### config.mk
export PLATFORM = ihp-sg13g2
export DESIGN_NAME = wb_cpu_master
export DESIGN_NICKNAME = d
export VERILOG_FILES = /design/src/rtl/wb_cpu_master.sv
export SDC_FILE = /design/constraint.sdc
export NUM_CORES = 1
export LEC_CHECK = 0
export BUFFER_PORTS_ARGS = -buffer_cell sg13g2_buf_4
export CAP_MARGIN = 40
export CELL_PAD_IN_SITES_DETAIL_PLACEMENT = 0
export CELL_PAD_IN_SITES_GLOBAL_PLACEMENT = 2
export CORE_AREA = 25 25 181 184
export CTS_CLUSTER_DIAMETER = 30
export DETAILED_ROUTE_END_ITERATION = 6
export DIE_AREA = 0 0 206 209
export PLACE_DENSITY_LB_ADDON = 0.1
export SYNTH_ARGS = -nofsm -noshare
export SYNTH_HDL_FRONTEND = slang
export SYNTH_SLANG_ARGS = --single-unit
### constraint.sdc
create_clock -name i_clk -period 1.5 [get_ports i_clk]
set_input_delay 0.15 -clock i_clk [delete_from_list [all_inputs] [get_ports i_clk]]
set_output_delay 0.15 -clock i_clk [all_outputs]
set_load 0.05 [all_outputs]
### src/rtl/wb_cpu_master.sv
// Wishbone classic single-beat master front-end for one CPU port (fetch or load/store).
// Optional bus timeout abort is compiled in with `define WB_CPU_MASTER_TIMEOUT_EN.
module wb_cpu_master #(
    parameter int AW      = 32,
    parameter int DW      = 32,
    parameter int TIMEOUT = 255
) (
    input  logic              i_clk,
    input  logic              i_rst,
    input  logic              i_req,
    input  logic              i_we,
    input  logic [AW-1:0]     i_addr,
    input  logic [DW-1:0]     i_wdata,
    input  logic [DW/8-1:0]   i_be,
    output logic              o_ready,
    output logic              o_done,
    output logic              o_err,
    output logic [DW-1:0]     o_rdata,
    output logic              o_wb_cyc,
    output logic              o_wb_stb,
    output logic              o_wb_we,
    output logic [AW-1:0]     o_wb_adr,
    output logic [DW-1:0]     o_wb_dat,
    output logic [DW/8-1:0]   o_wb_sel,
    input  logic              i_wb_ack,
    input  logic              i_wb_err,
    input  logic [DW-1:0]     i_wb_dat
);

    localparam int SW = DW / 8;

    typedef enum logic {
        IDLE = 1'b0,
        BUS  = 1'b1
    } state_e;

    state_e          state_q, state_d;
    logic            ready_en_q;
    logic            we_q;
    logic [AW-1:0]   adr_q;
    logic [DW-1:0]   dat_q;
    logic [SW-1:0]   sel_q;
    logic            done_q, done_d;
    logic            err_q, err_d;
    logic [DW-1:0]   rdata_q, rdata_d;
    logic            accept;
    logic            term;
    logic            tmo;

    // An out-of-range TIMEOUT leaves this empty block as an elaboration marker.
    if (TIMEOUT < 1 || TIMEOUT > 65535) begin : g_timeout_out_of_range
    end

    assign accept = i_req && o_ready;
    assign term   = (state_q == BUS) && (i_wb_ack || i_wb_err || tmo);

`ifdef WB_CPU_MASTER_TIMEOUT_EN
    localparam int CW = $clog2(TIMEOUT + 1);

    logic [CW-1:0] cnt_q, cnt_d;

    // Abort on the edge where the count would reach TIMEOUT; a real response on that edge wins.
    assign tmo = (state_q == BUS) && !i_wb_ack && !i_wb_err && (cnt_q == CW'(TIMEOUT - 1));

    always_comb begin
        cnt_d = cnt_q;
        if (accept) begin
            cnt_d = '0;
        end else if ((state_q == BUS) && !term) begin
            cnt_d = cnt_q + 1'b1;
        end
    end

    always_ff @(posedge i_clk or posedge i_rst) begin
        if (i_rst) begin
            cnt_q <= '0;
        end else begin
            cnt_q <= cnt_d;
        end
    end
`else
    assign tmo = 1'b0;
`endif

    always_ff @(posedge i_clk or posedge i_rst) begin
        if (i_rst) begin
            state_q    <= IDLE;
            ready_en_q <= 1'b0;
            done_q     <= 1'b0;
            err_q      <= 1'b0;
            rdata_q    <= '0;
        end else begin
            state_q    <= state_d;
            ready_en_q <= 1'b1;
            done_q     <= done_d;
            err_q      <= err_d;
            rdata_q    <= rdata_d;
        end
    end

    // Request capture needs no reset: it is only visible while in BUS.
    always_ff @(posedge i_clk) begin
        if (accept) begin
            we_q  <= i_we;
            adr_q <= i_addr;
            dat_q <= i_wdata;
            sel_q <= i_be;
        end
    end

    always_comb begin
        state_d = state_q;
        case (state_q)
            IDLE:    if (accept) state_d = BUS;
            BUS:     if (term)   state_d = IDLE;
            default: state_d = IDLE;
        endcase
    end

    always_comb begin
        done_d  = term;
        err_d   = err_q;
        rdata_d = rdata_q;
        if (term) begin
            err_d   = i_wb_err || tmo;
            rdata_d = (!we_q && i_wb_ack && !i_wb_err && !tmo) ? i_wb_dat : '0;
        end
    end

    always_comb begin
        o_ready  = (state_q == IDLE) && ready_en_q;
        o_wb_cyc = (state_q == BUS);
        o_wb_stb = (state_q == BUS);
        o_wb_we  = (state_q == BUS) && we_q;
        o_wb_adr = (state_q == BUS) ? adr_q : '0;
        o_wb_dat = (state_q == BUS) ? dat_q : '0;
        o_wb_sel = (state_q == BUS) ? sel_q : '0;
        o_done   = done_q;
        o_err    = err_q;
        o_rdata  = rdata_q;
    end

endmodule

==> results of run 1 <==
[critical path, cell delays in order (launching register included)]
cell and delay, ns:
dfrbpq_1 0.25, buf_4 0.15, buf_2 0.12, buf_1 0.15, and2_1 0.12, buf_4 0.12
[routing by layer]
layer	vias to the layer above	GRT usage, %	share of wire, %
Metal1	1862	-	-
Metal5	-	0	0
Metal3	2	11.1	47
Metal4	0	0	0.029
Metal2	1493	15.2	53
[report_power, final]
| group | switching, W | total [W] | internal, W |
|---|---|---|---|
| clock | 0.000818 | 0.00243 | 0.00161 |
| combinational | 0.000756 | 0.00143 | 0.000669 |
| sequential | 0.000157 | 0.00450 | 0.00435 |
| total | 0.00173 | 0.00836 | 0.00662 |
[registers in the layout (all words and copies together), names as in the netlist]
signal      flops
adr_q          32
dat_q          32
o_rdata        32
sel_q           4
o_done          1
o_err           1
o_wb_cyc        1
ready_en_q      1
we_q            1
[what timing repair did]
action / CTS / global route
endpoints found under the setup margin: 8 / 32
gates resized for setup: 1 / 4
hold buffers: 0 / 2
endpoints found under the hold margin: 0 / 2
[logic make-up (layout without fill, tap and decap cells)]
group	count (synthesis)	after routing	synth area share, %
other	1	70	0.0865
DFF	105	105	61.3
and+or+nand+nor	109	109	11.3
AOI/OAI and AO/OA	39	39	4.24
muxes	69	69	14.9
buffers and inverters	55	305	8.19
[cells in the mapped netlist (all sizes together)]
cell | n | share of area, %
and2 | 69 | 7.5
or2 | 1 | 0.11
nor2b | 1 | 0.15
mux2 | 69 | 15
o21ai | 38 | 4.1
or3 | 1 | 0.15
inv | 31 | 2.0
dfrbpq | 105 | 61
a22oi | 1 | 0.13
buf | 24 | 6.2
nand2 | 31 | 2.8
nand2b | 5 | 0.54
nor2 | 1 | 0.086
tiehi | 1 | 0.086
[worst max path at each step]
stage,depth (start not counted),endpoint,from,slack [ns]
floorplan,5,we_q$_DFFE_PP_,o_wb_cyc$_DFF_PP0_,0.36
global placement,5,o_wb_adr[7],o_wb_cyc$_DFF_PP0_,0.37
detailed placement,5,o_wb_adr[16],o_wb_cyc$_DFF_PP0_,0.30
CTS,5,o_wb_dat[24],o_wb_cyc$_DFF_PP0_,0.009
global route,5,o_wb_dat[31],o_wb_cyc$_DFF_PP0_,0.01
finish,5,o_wb_adr[13],o_wb_cyc$_DFF_PP0_,0.13
[stage by stage]
step / hold WS (ns) / total power (W) / util [%] / worst slack, ns
after floorplan: 0.259 / 0.00539 / - / 0.358
after global placement: 0.275 / 0.00596 / 48.6 / 0.367
after detailed placement: 0.280 / 0.00598 / 48.6 / 0.302
after CTS: 0.00430 / 0.00845 / 51.9 / 0.00877
after global routing: 0.00208 / 0.00865 / 52.1 / 0.0139
final: 0.0269 / 0.00836 / 52.1 / 0.126
[final cells by class]
cell class	count	share of cell area (%)
repair buffers	250	27.0
flip-flops and latches	105	41.0
clock inverters	7	0.303
inverters	31	1.34
clock buffers	17	5.97
tie cells	70	4.05
multi-input cells	217	20.3
==> summary.json, run 1 <==
{
  "cts": {
    "clock_latency_ns": 0.30,
    "cts.sink_count": 105,
    "htree_levels": 4,
    "cts_root_buffer": "buf_8",
    "cts-root-to-sink-buffers": 2,
    "cts_setup_buffers": 0,
    "tritoncts.num_buffers": 17,
    "cts_tree": "done",
    "clk_pin_slew_worst_paths_ns": 0.03
  },
  "place": {
    "placed_cell_area_um2": 11700,
    "dpl.hpwl_mm": 17.7,
    "dp.cells": 671,
    "place.gp.congestion": 0.573,
    "buffer_ports.inserted": 211
  },
  "sta": {
    "total_count_of_max_transition_violations_in_the_final_report": 0,
    "fmax_ghz": 0.728,
    "max_slew.worst_pin.slew_ns": 0.261,
    "totalNegativeSetupSlack_ns": 0,
    "timing.final.setup_violations": 0,
    "rsz0062_at_grt": "false",
    "timing_hold_violations_final": 0,
    "pins_over_their_fanout_limit": 1,
    "final.period_utilization_pct": 91.6,
    "timing.final.crit_period_ns": 1.37,
    "finClkSkew_ns": 0.00555,
    "slew_headroom_pct": 89.6
  },
  "routing": {
    "routed_wire_length_per_instance_um": 29.8,
    "route.vias.total": 3357,
    "finalWirelength_mm": 20.8,
    "post_drt_via_cell_ratio": 4.82,
    "dr.first_iter.drc_count": 73,
    "metal4_wirelength_um": 6,
    "drtPass1Iterations": 4,
    "post-route-drc-count": 0,
    "antenna_violating_nets_post_route": 0,
    "metal3RoutedLength_mm": 9.79,
    "routedLengthmetal2_mm": 11.0
  },
  "synthesis": {
    "syn-instance-count": 378,
    "synth.yosys.seq_area_share_pct": 61.3,
    "synth.lib_cells_used.distinct": 18,
    "post_synth_instance_area_um2": 8390,
    "yosys_register_bits": 105,
    "yosysWarningCount": 1,
    "synth_area_per_cell_um2": 22.2
  },
  "floorplan": {
    "pin_count": 212,
    "tap-cell-count": 0,
    "start_util_pct": 34.8,
    "fp.coreArea_um2": 24100,
    "die-height_um": 209,
    "dieArea_um2": 43100,
    "standard_cell_row_count": 41,
    "die_x_um": 206
  },
  "cells_and_area": {
    "num-nets-final": 798,
    "num_antenna_cells": 0,
    "drive_above_1_share_pct": 34.9,
    "final_cell_area_um2": 12600,
    "area_growth_from_synthesis_to_layout_pct": 49.6,
    "leading_cell_type_in_the_layout_fill_and_taps_excluded": "buf_4",
    "layout_common_cells": "buf_4 (213), dfrbpq_1 (105), tiehi (70), and2_1 (69), mux2_1 (69)",
    "ff_latch_area_um2": 5140,
    "multi_input_area_um2": 2550,
    "num-fill-cells": 1360,
    "finish.cell_count_without_fillers": 697
  },
  "job": {
    "max_cap_viols": 0
  },
  "min_path": {
    "hold_path.startpoint": "i_wb_dat[2]",
    "timing.hold.worst.class": "input port to flip-flop",
    "min_delay_path_depth": 3,
    "worst_hold_path_ep": "o_rdata[2]$_DFFE_PP0P_"
  },
  "critical_path": {
    "timing_worst_setup_path_type": "flip-flop to output port",
    "kind_of_end_point_of_the_critical_path": "output port",
    "cp_data_arrival_time_ns": 1.22,
    "critical_path_peak_fanout": 8,
    "reg2reg_from": "o_wb_cyc$_DFF_PP0_",
    "worst-endpoint-required_ns": 1.35,
    "r2r_setup_slack_ns": 0.37,
    "reg2reg_to": "dat_q[4]$_DFFE_PP_",
    "ff2ff_path_depth": 5,
    "timing.critical_path.from_type": "flip-flop"
  },
  "grt": {
    "first_global_vias": 3814,
    "grt_pass1_wl_mm": 30.0,
    "maximum_number_of_pins_on_one_net_before_global_route_repair": 17,
    "number_of_antenna_violations_at_the_first_check_in_global_routing": 0,
    "grtUsageTotal_pct": 6.48,
    "grt.overflow.total": 0
  },
  "outcome": {
    "violations_in_the_final_reports": "fanout limit",
    "outcome": "complete, but fails checks"
  },
  "power": {
    "worst_vdd_drop_v": 0.0148,
    "pwr_density_cell_nw_per_um2": 665,
    "total_leakage_power_nw": 828
  }
}
No activity file was read; power rests on OpenSTA's default activity.
==> run 2: changes to the inputs <==
Settings changed: BUFFER_PORTS_ARGS -buffer_cell sg13g2_buf_4 to -buffer_cell sg13g2_buf_2.
==> run 2 against run 1 <==
The run still ends with fanout limit unresolved; wire length is 1.2% lower; register-to-register slack better by 0.06 ns; core utilization is 4.4 points lower; clock-buffer cell count stayed put; total power is 2.1% lower; non-clock buffer count is 7 higher; sequential power hardly changed; largest cell class unchanged; highest routed layer is now Metal5.
==> summary.json, run 2 (synthesis gave the netlist of run 1 again) <==
{
  "outcome": {
    "outcome": "complete, but fails checks",
    "violations_in_the_final_reports": "fanout limit"
  },
  "routing": {
    "finalWirelength": {"value": 20.5, "unit": "mm", "change": "-1.2%"},
    "dr.first_iter.drc_count": {"value": 142, "change": "+95%"},
    "route.vias.total": {"value": 3353, "change": "-0.12%"},
    "antenna_violating_nets_post_route": {"value": 0, "change": "unchanged"},
    "drtPass1Iterations": {"value": 4, "change": "unchanged"},
    "post-route-drc-count": {"value": 0, "change": "unchanged"},
    "post_drt_via_cell_ratio": {"value": 4.76, "change": "-1.1%"},
    "routed_wire_length_per_instance": {"value": 29.1, "unit": "um", "change": "-2.1%"}
  },
  "power": {
    "power.share.switching": {"value": 21.0, "unit": "%", "change": "+0.28 points"},
    "p_total": {"value": 0.00818, "unit": "W", "change": "-2.1%"},
    "power_frac_seq": {"value": 55.0, "unit": "%", "change": "+1.1 points"},
    "share_clk_of_total_power": {"value": 29.7, "unit": "%", "change": "+0.6 points"},
    "total_leakage_power": {"value": 868, "unit": "nW", "change": "+4.8%"},
    "p_switching": {"value": 0.00172, "unit": "W", "change": "-0.75%"},
    "power_report.internal_total": {"value": 0.00646, "unit": "W", "change": "-2.4%"},
    "worst_vdd_drop": {"value": 0.00709, "unit": "V", "change": "-52%"},
    "power.combinational.fraction": {"value": 15.3, "unit": "%", "change": "-1.8 points"},
    "pwr_density_cell": {"value": 712, "unit": "nW/um2", "change": "+7.0%"}
  },
  "cells_and_area": {
    "leading_cell_type_in_the_layout_fill_and_taps_excluded": "buf_2",
    "layout_common_cells": "buf_2 (214), dfrbpq_1 (104), tiehi (70), and2_1 (69), mux2_1 (69)",
    "num_antenna_cells": {"value": 0, "change": "unchanged"},
    "finish.cell_count_without_fillers": {"value": 704, "change": "+1.0%"},
    "num-nets-final": {"value": 805, "change": "+0.88%"},
    "drive_above_1_share": {"value": 33.8, "unit": "%", "change": "-1.1 points"},
    "area_growth_from_synthesis_to_layout_pct": 37.0
  },
  "floorplan": {
    "standard_cell_row_count": {"value": 41, "change": "unchanged"},
    "dieArea": {"value": 43100, "unit": "um2", "change": "unchanged"},
    "die-height": {"value": 209, "unit": "um", "change": "unchanged"},
    "tap-cell-count": {"value": 0, "change": "unchanged"},
    "die_x": {"value": 206, "unit": "um", "change": "unchanged"},
    "start_util": {"value": 34.8, "unit": "%", "change": "unchanged"},
    "fp.coreArea": {"value": 24100, "unit": "um2", "change": "unchanged"},
    "pin_count": {"value": 212, "change": "unchanged"}
  },
  "sta": {
    "timing.final.crit_period": {"value": 1.34, "unit": "ns", "change": "-0.0345 ns"},
    "rsz0062_at_grt": "false",
    "slew_headroom": {"value": 89.1, "unit": "%", "change": "-0.47 points"},
    "final.setup.worst_slack": {"value": 0.161, "unit": "ns", "change": "+0.0345 ns"},
    "final.period_utilization": {"value": 89.3, "unit": "%", "change": "-2.3 points"},
    "total_count_of_max_transition_violations_in_the_final_report": {"value": 0, "change": "unchanged"},
    "pins_over_their_fanout_limit": {"value": 1, "change": "unchanged"},
    "totalNegativeSetupSlack": {"value": 0, "unit": "ns", "change": "unchanged"},
    "max_slew.worst_pin.slew": {"value": 0.272, "unit": "ns", "change": "+0.0118 ns"},
    "timing_hold_violations_final": {"value": 0, "change": "unchanged"},
    "fmax": {"value": 0.747, "unit": "GHz", "change": "+2.6%"},
    "finClkSkew": {"value": 0.00173, "unit": "ns", "change": "-0.00382 ns"},
    "timing.final.setup_violations": {"value": 0, "change": "unchanged"}
  },
  "job": {
    "max_cap_viols": {"value": 0, "change": "unchanged"}
  },
  "critical_path": {
    "timing.critical_path.from_type": "flip-flop",
    "cp_slowest_stage_delay": {"value": 0.24, "unit": "ns", "change": "about the same"},
    "cp_cell_sequence": "buf_4 > buf_1 > buf_1 > and2_1 > buf_2",
    "crit_path_top_delay_cell": "dfrbpq_2",
    "cp_data_arrival_time": {"value": 1.19, "unit": "ns", "change": "-0.03 ns"},
    "kind_of_end_point_of_the_critical_path": "output port",
    "timing_worst_setup_path_type": "flip-flop to output port",
    "worst-endpoint-required": {"value": 1.35, "unit": "ns", "change": "about the same"},
    "cp_common_cell": "buf_1",
    "critical_path_peak_fanout": {"value": 8, "change": "unchanged"}
  },
  "cts": {
    "cts-root-to-sink-buffers": {"value": 2, "change": "unchanged"},
    "clock_latency": {"value": 0.30, "unit": "ns", "change": "about the same"},
    "clk_pin_slew_worst_paths": {"value": 0.03, "unit": "ns", "change": "about the same"},
    "cts_tree": "done",
    "cts_root_buffer": "buf_8",
    "cts.sink_count": {"value": 105, "change": "unchanged"},
    "htree_levels": {"value": 4, "change": "unchanged"},
    "tritoncts.num_buffers": {"value": 17, "change": "unchanged"}
  },
  "place": {
    "dpl_worst_slack": {"value": 0.289, "unit": "ns", "change": "-0.0126 ns"},
    "place.gp.congestion": {"value": 0.583, "change": "+1.7%"},
    "buffer_ports.inserted": {"value": 211, "change": "unchanged"},
    "dp.cells": {"value": 675, "change": "+0.60%"},
    "dpl.hpwl": {"value": 17.4, "unit": "mm", "change": "-1.7%"}
  },
  "grt": {
    "number_of_antenna_violations_at_the_first_check_in_global_routing": {"value": 0, "change": "unchanged"},
    "grt_pass1_wl": {"value": 29.7, "unit": "mm", "change": "-1.1%"},
    "grt.overflow.total": {"value": 0, "change": "unchanged"},
    "grtUsageTotal": {"value": 6.51, "unit": "%", "change": "+0.025 points"},
    "maximum_number_of_pins_on_one_net_before_global_route_repair": {"value": 17, "change": "unchanged"},
    "first_global_vias": {"value": 3791, "change": "-0.60%"}
  },
  "min_path": {
    "timing.hold.worst.class": "input port to flip-flop"
  }
}
[run 2: cell count changes in the layout (fill, tap and decap cells not counted)]
cell / delta
dfrbpq_2: +1
dfrbpq_1: -1
dlygate4sd3_1: +3
buf_1: +10
buf_2: +204
buf_4: -211
buf_8: +1
[run 2: cell type report]
type / count / area, um2
flip-flops and latches: 105 / 5150
clock inverters: 7 / 38.1
clock buffers: 17 / 749
tie cells: 70 / 508
multi-input cells: 217 / 2550
fillers: 1428 / 12600
repair buffers: 257 / 2330
inverters: 31 / 169
[run 2: critical path: cells and delay by family, from the launching register on]
kind                   cells  cell delay, ns
buffers and inverters      4            0.55
flip-flops                 1            0.24
AND/OR/NAND/NOR            1            0.11
[run 2: routing by layer]
layer | routed length (um) | vias to the layer above | GRT usage, %
Metal1 | - | 1885 | -
Metal3 | 9680 | 15 | 11.0
Metal4 | 82 | 2 | 0
Metal2 | 10700 | 1451 | 15.4
Metal5 | 7 | - | 0
[run 2: worst paths after layout]
| path | startpoint | end | slack, ns | depth (start not counted) |
|---|---|---|---|---|
| worst max-delay path | o_wb_cyc$_DFF_PP0_ | o_wb_dat[12] | 0.16 | 5 |
| worst max register to register | o_wb_cyc$_DFF_PP0_ | dat_q[14]$_DFFE_PP_ | 0.43 | 5 |
| max in group asynchronous | i_rst | o_rdata[30]$_DFFE_PP0P_ | 0.90 | 4 |
| worst min-delay path | i_wb_dat[0] | o_rdata[0]$_DFFE_PP0P_ | 0.02 | 3 |
| min in group asynchronous | i_rst | ready_en_q$_DFF_PP0_ | 0.28 | 3 |
| worst min register to register | o_rdata[28]$_DFFE_PP0P_ | o_rdata[28]$_DFFE_PP0P_ | 0.28 | 2 |
[run 2: repair_timing]
item                                    in CTS  in global routing
hold endpoints to repair                     5                  0
gates resized for setup                      1                  2
hold buffers                                 5                  0
endpoints found under the setup margin      12                 32
setup buffers                                0                  0
[run 2: stage by stage]
stage	cell area [um2]	hold slack (ns)	utilization, %
2_1_floorplan	8890	0.259	-
3_3_place_gp	10600	0.272	44.0
3_5_place_dp	10600	0.275	44.0
4_1_cts	11500	0.00248	47.7
5_1_grt	11500	0.000282	47.7
6_report	11500	0.0225	47.7
[run 2: power by group through the flow]
stage	registers (W)	clock network (W)	logic (W)
2_1_floorplan	0.00465	0	0.000739
3_3_place_gp	0.00453	0	0.00125
3_5_place_dp	0.00454	0	0.00126
4_1_cts	0.00451	0.00249	0.00127
5_1_grt	0.00454	0.00260	0.00134
6_report	0.00450	0.00243	0.00125
==> run 3: changes to the inputs <==
Settings changed: SETUP_SLACK_MARGIN set to 0.5.
==> run 3 against run 2 <==
The flow still finishes with violations (fanout limit); clock skew increased by 0.00074 ns; maximum frequency rose by 19%; critical path type unchanged; clock power grew 2%; sequential power hardly changed.
==> summary.json, run 3 (synthesis gave the netlist of run 1 again) <==
{
  "cts": {
    "cts-root-to-sink-buffers": {"value": 2, "change": "unchanged"},
    "clk_pin_slew_worst_paths": {"value": 0.03, "unit": "ns", "change": "about the same"},
    "htree_levels": {"value": 4, "change": "unchanged"},
    "cts_root_buffer": "buf_8",
    "cts_tree": "done",
    "clock_latency": {"value": 0.30, "unit": "ns", "change": "about the same"},
    "cts.sink_count": {"value": 105, "change": "unchanged"},
    "tritoncts.num_buffers": {"value": 17, "change": "unchanged"}
  },
  "cells_and_area": {
    "num_antenna_cells": {"value": 0, "change": "unchanged"},
    "multi_input_area": {"value": 2570, "unit": "um2", "change": "+0.64%"},
    "finish.cell_count_without_fillers": {"value": 731, "change": "+3.8%"},
    "leading_cell_type_in_the_layout_fill_and_taps_excluded": "buf_2",
    "ff_latch_area": {"value": 5150, "unit": "um2", "change": "unchanged"},
    "drive_above_1_share": {"value": 39.1, "unit": "%", "change": "+5.3 points"},
    "final_cell_area": {"value": 13800, "unit": "um2", "change": "+20%"},
    "finish.utilization": {"value": 57.3, "unit": "%", "change": "+9.7 points"},
    "num-nets-final": {"value": 824, "change": "+2.4%"},
    "layout_common_cells": "buf_2 (144), dfrbpq_1 (104), buf_8 (91), tiehi (70), mux2_1 (69)",
    "num-fill-cells": {"value": 1281, "change": "-10%"},
    "area_growth_from_synthesis_to_layout_pct": 64.7
  },
  "power": {
    "worst_vdd_drop": {"value": 0.00715, "unit": "V", "change": "+0.86%"},
    "pwr_density_cell": {"value": 631, "unit": "nW/um2", "change": "-11%"},
    "total_leakage_power": {"value": 795, "unit": "nW", "change": "-8.4%"}
  },
  "critical_path": {
    "reg2reg_to": "adr_q[23]$_DFFE_PP_",
    "timing_worst_setup_path_type": "flip-flop to output port",
    "cp-startpoint": "o_wb_cyc$_DFF_PP0_",
    "kind_of_end_point_of_the_critical_path": "output port",
    "cp_data_arrival_time": {"value": 0.97, "unit": "ns", "change": "-0.22 ns"},
    "critical_path_peak_fanout": {"value": 8, "change": "unchanged"},
    "timing.critical_path.from_type": "flip-flop",
    "r2r_setup_slack": {"value": 0.40, "unit": "ns", "change": "-0.03 ns"},
    "worst-endpoint-required": {"value": 1.35, "unit": "ns", "change": "about the same"},
    "ff2ff_path_depth": {"value": 8, "change": "+3"},
    "reg2reg_from": "o_wb_cyc$_DFF_PP0_"
  },
  "sta": {
    "timing_hold_violations_final": {"value": 0, "change": "unchanged"},
    "timing.final.setup_violations": {"value": 0, "change": "unchanged"},
    "fmax": {"value": 0.889, "unit": "GHz", "change": "+19%"},
    "slew_headroom": {"value": 83.8, "unit": "%", "change": "-5.4 points"},
    "finClkSkew": {"value": 0.00247, "unit": "ns", "change": "+0.000741 ns"},
    "totalNegativeSetupSlack": {"value": 0, "unit": "ns", "change": "unchanged"},
    "timing.final.crit_period": {"value": 1.12, "unit": "ns", "change": "-0.215 ns"},
    "rsz0062_at_grt": "true",
    "final.period_utilization": {"value": 75.0, "unit": "%", "change": "-14 points"},
    "total_count_of_max_transition_violations_in_the_final_report": {"value": 0, "change": "unchanged"},
    "max_slew.worst_pin.slew": {"value": 0.407, "unit": "ns", "change": "+0.135 ns"},
    "pins_over_their_fanout_limit": {"value": 1, "change": "unchanged"}
  },
  "min_path": {
    "timing.hold.worst.class": "input port to flip-flop",
    "min_delay_path_depth": {"value": 3, "change": "unchanged"},
    "hold_path.startpoint": "i_wb_dat[27]",
    "worst_hold_path_ep": "o_rdata[27]$_DFFE_PP0P_"
  },
  "grt": {
    "grt_pass1_wl": {"value": 30.4, "unit": "mm", "change": "+2.5%"},
    "grtUsageTotal": {"value": 6.53, "unit": "%", "change": "+0.025 points"},
    "grt.overflow.total": {"value": 0, "change": "unchanged"},
    "number_of_antenna_violations_at_the_first_check_in_global_routing": {"value": 0, "change": "unchanged"},
    "maximum_number_of_pins_on_one_net_before_global_route_repair": {"value": 17, "change": "unchanged"},
    "first_global_vias": {"value": 3901, "change": "+2.9%"}
  },
  "place": {
    "buffer_ports.inserted": {"value": 211, "change": "unchanged"},
    "place.gp.congestion": {"value": 0.589, "change": "+1.0%"},
    "placed_cell_area": {"value": 10600, "unit": "um2", "change": "-0.27%"},
    "dpl.hpwl": {"value": 17.2, "unit": "mm", "change": "-1.1%"},
    "dp.cells": {"value": 672, "change": "-0.44%"}
  },
  "floorplan": {
    "start_util": {"value": 34.8, "unit": "%", "change": "unchanged"},
    "tap-cell-count": {"value": 0, "change": "unchanged"},
    "die_x": {"value": 206, "unit": "um", "change": "unchanged"},
    "pin_count": {"value": 212, "change": "unchanged"},
    "dieArea": {"value": 43100, "unit": "um2", "change": "unchanged"},
    "fp.coreArea": {"value": 24100, "unit": "um2", "change": "unchanged"},
    "die-height": {"value": 209, "unit": "um", "change": "unchanged"},
    "standard_cell_row_count": {"value": 41, "change": "unchanged"}
  },
  "routing": {
    "routedLengthmetal2": {"value": 11.3, "unit": "mm", "change": "+5.3%"},
    "dr.first_iter.drc_count": {"value": 97, "change": "-32%"},
    "finalWirelength": {"value": 21.3, "unit": "mm", "change": "+4.0%"},
    "antenna_violating_nets_post_route": {"value": 0, "change": "unchanged"},
    "topRoutingLayerUsed": "Metal4",
    "metal4_wirelength": {"value": 37, "unit": "um", "change": "-55%"},
    "post_drt_via_cell_ratio": {"value": 4.75, "change": "-0.36%"},
    "metal3RoutedLength": {"value": 9.99, "unit": "mm", "change": "+3.2%"},
    "drtPass1Iterations": {"value": 4, "change": "unchanged"},
    "routed_wire_length_per_instance": {"value": 29.2, "unit": "um", "change": "+0.19%"},
    "route.vias.total": {"value": 3469, "change": "+3.5%"},
    "post-route-drc-count": {"value": 0, "change": "unchanged"}
  },
  "job": {
    "max_cap_viols": {"value": 0, "change": "unchanged"}
  },
  "outcome": {
    "violations_in_the_final_reports": "fanout limit",
    "outcome": "complete, but fails checks"
  }
}
## run 3: cell count changes in the layout (fill, tap and decap cells not counted), sizes merged
| cell | delta |
|---|---|
| buf | +31 |
| dlygate4sd3 | -4 |
## run 3: metal layers
metal | up-vias | track usage (%)
Metal1 | 1929 | -
Metal2 | 1534 | 15.3
Metal3 | 6 | 11.2
Metal4 | 0 | 0
Metal5 | - | 0
## run 3: how the worst max path moves through the flow
stage | slack, ns | to | cells past startpoint
floorplan | 0.46 | we_q$_DFFE_PP_ | 5
finish | 0.38 | o_wb_dat[2] | 5
detailed placement | 0.33 | adr_q[8]$_DFFE_PP_ | 5
global placement | 0.34 | dat_q[0]$_DFFE_PP_ | 5
CTS | 0.34 | o_wb_adr[3] | 5
global route | 0.30 | o_wb_adr[7] | 5
## run 3: repair_timing
item / 4_1_cts / 5_1_grt
endpoints found under the hold margin: 0 / 1
hold buffers: 0 / 1
setup endpoints to repair: 146 / 157
gates resized for setup: 221 / 49
setup buffers: 16 / 10
pin swaps: 2 / 3
## run 3: final cells by class
class / count / area share (%)
Clock buffer: 25 / 5.84
Inverter: 31 / 1.22
Tie cell: 70 / 3.68
Sequential cell: 105 / 37.2
Clock inverter: 7 / 0.276
Multi-Input combinational cell: 217 / 18.6
Timing Repair Buffer: 276 / 33.2
## run 3: power breakdown
group / internal (W) / switching (W)
Clock: 0.00167 / 0.000818
Sequential: 0.00435 / 0.000155
Combinational: 0.000904 / 0.000826
## run 3: stage by stage
step           total power [W]  setup WS, ns  hold slack [ns]
6_report               0.00872         0.376           0.0248
5_1_grt                0.00902         0.302          0.00186
4_1_cts                0.00871         0.338         0.000833
3_5_place_dp           0.00580         0.334            0.276
3_3_place_gp           0.00578         0.338            0.272
2_1_floorplan          0.00539         0.457            0.259
## run 3: worst max-delay path, stage by stage, from the launching register on
cell	delay, ns
dfrbpq_2	0.23
buf_8	0.11
buf_16	0.07
buf_16	0.06
and2_1	0.10
buf_8	0.10
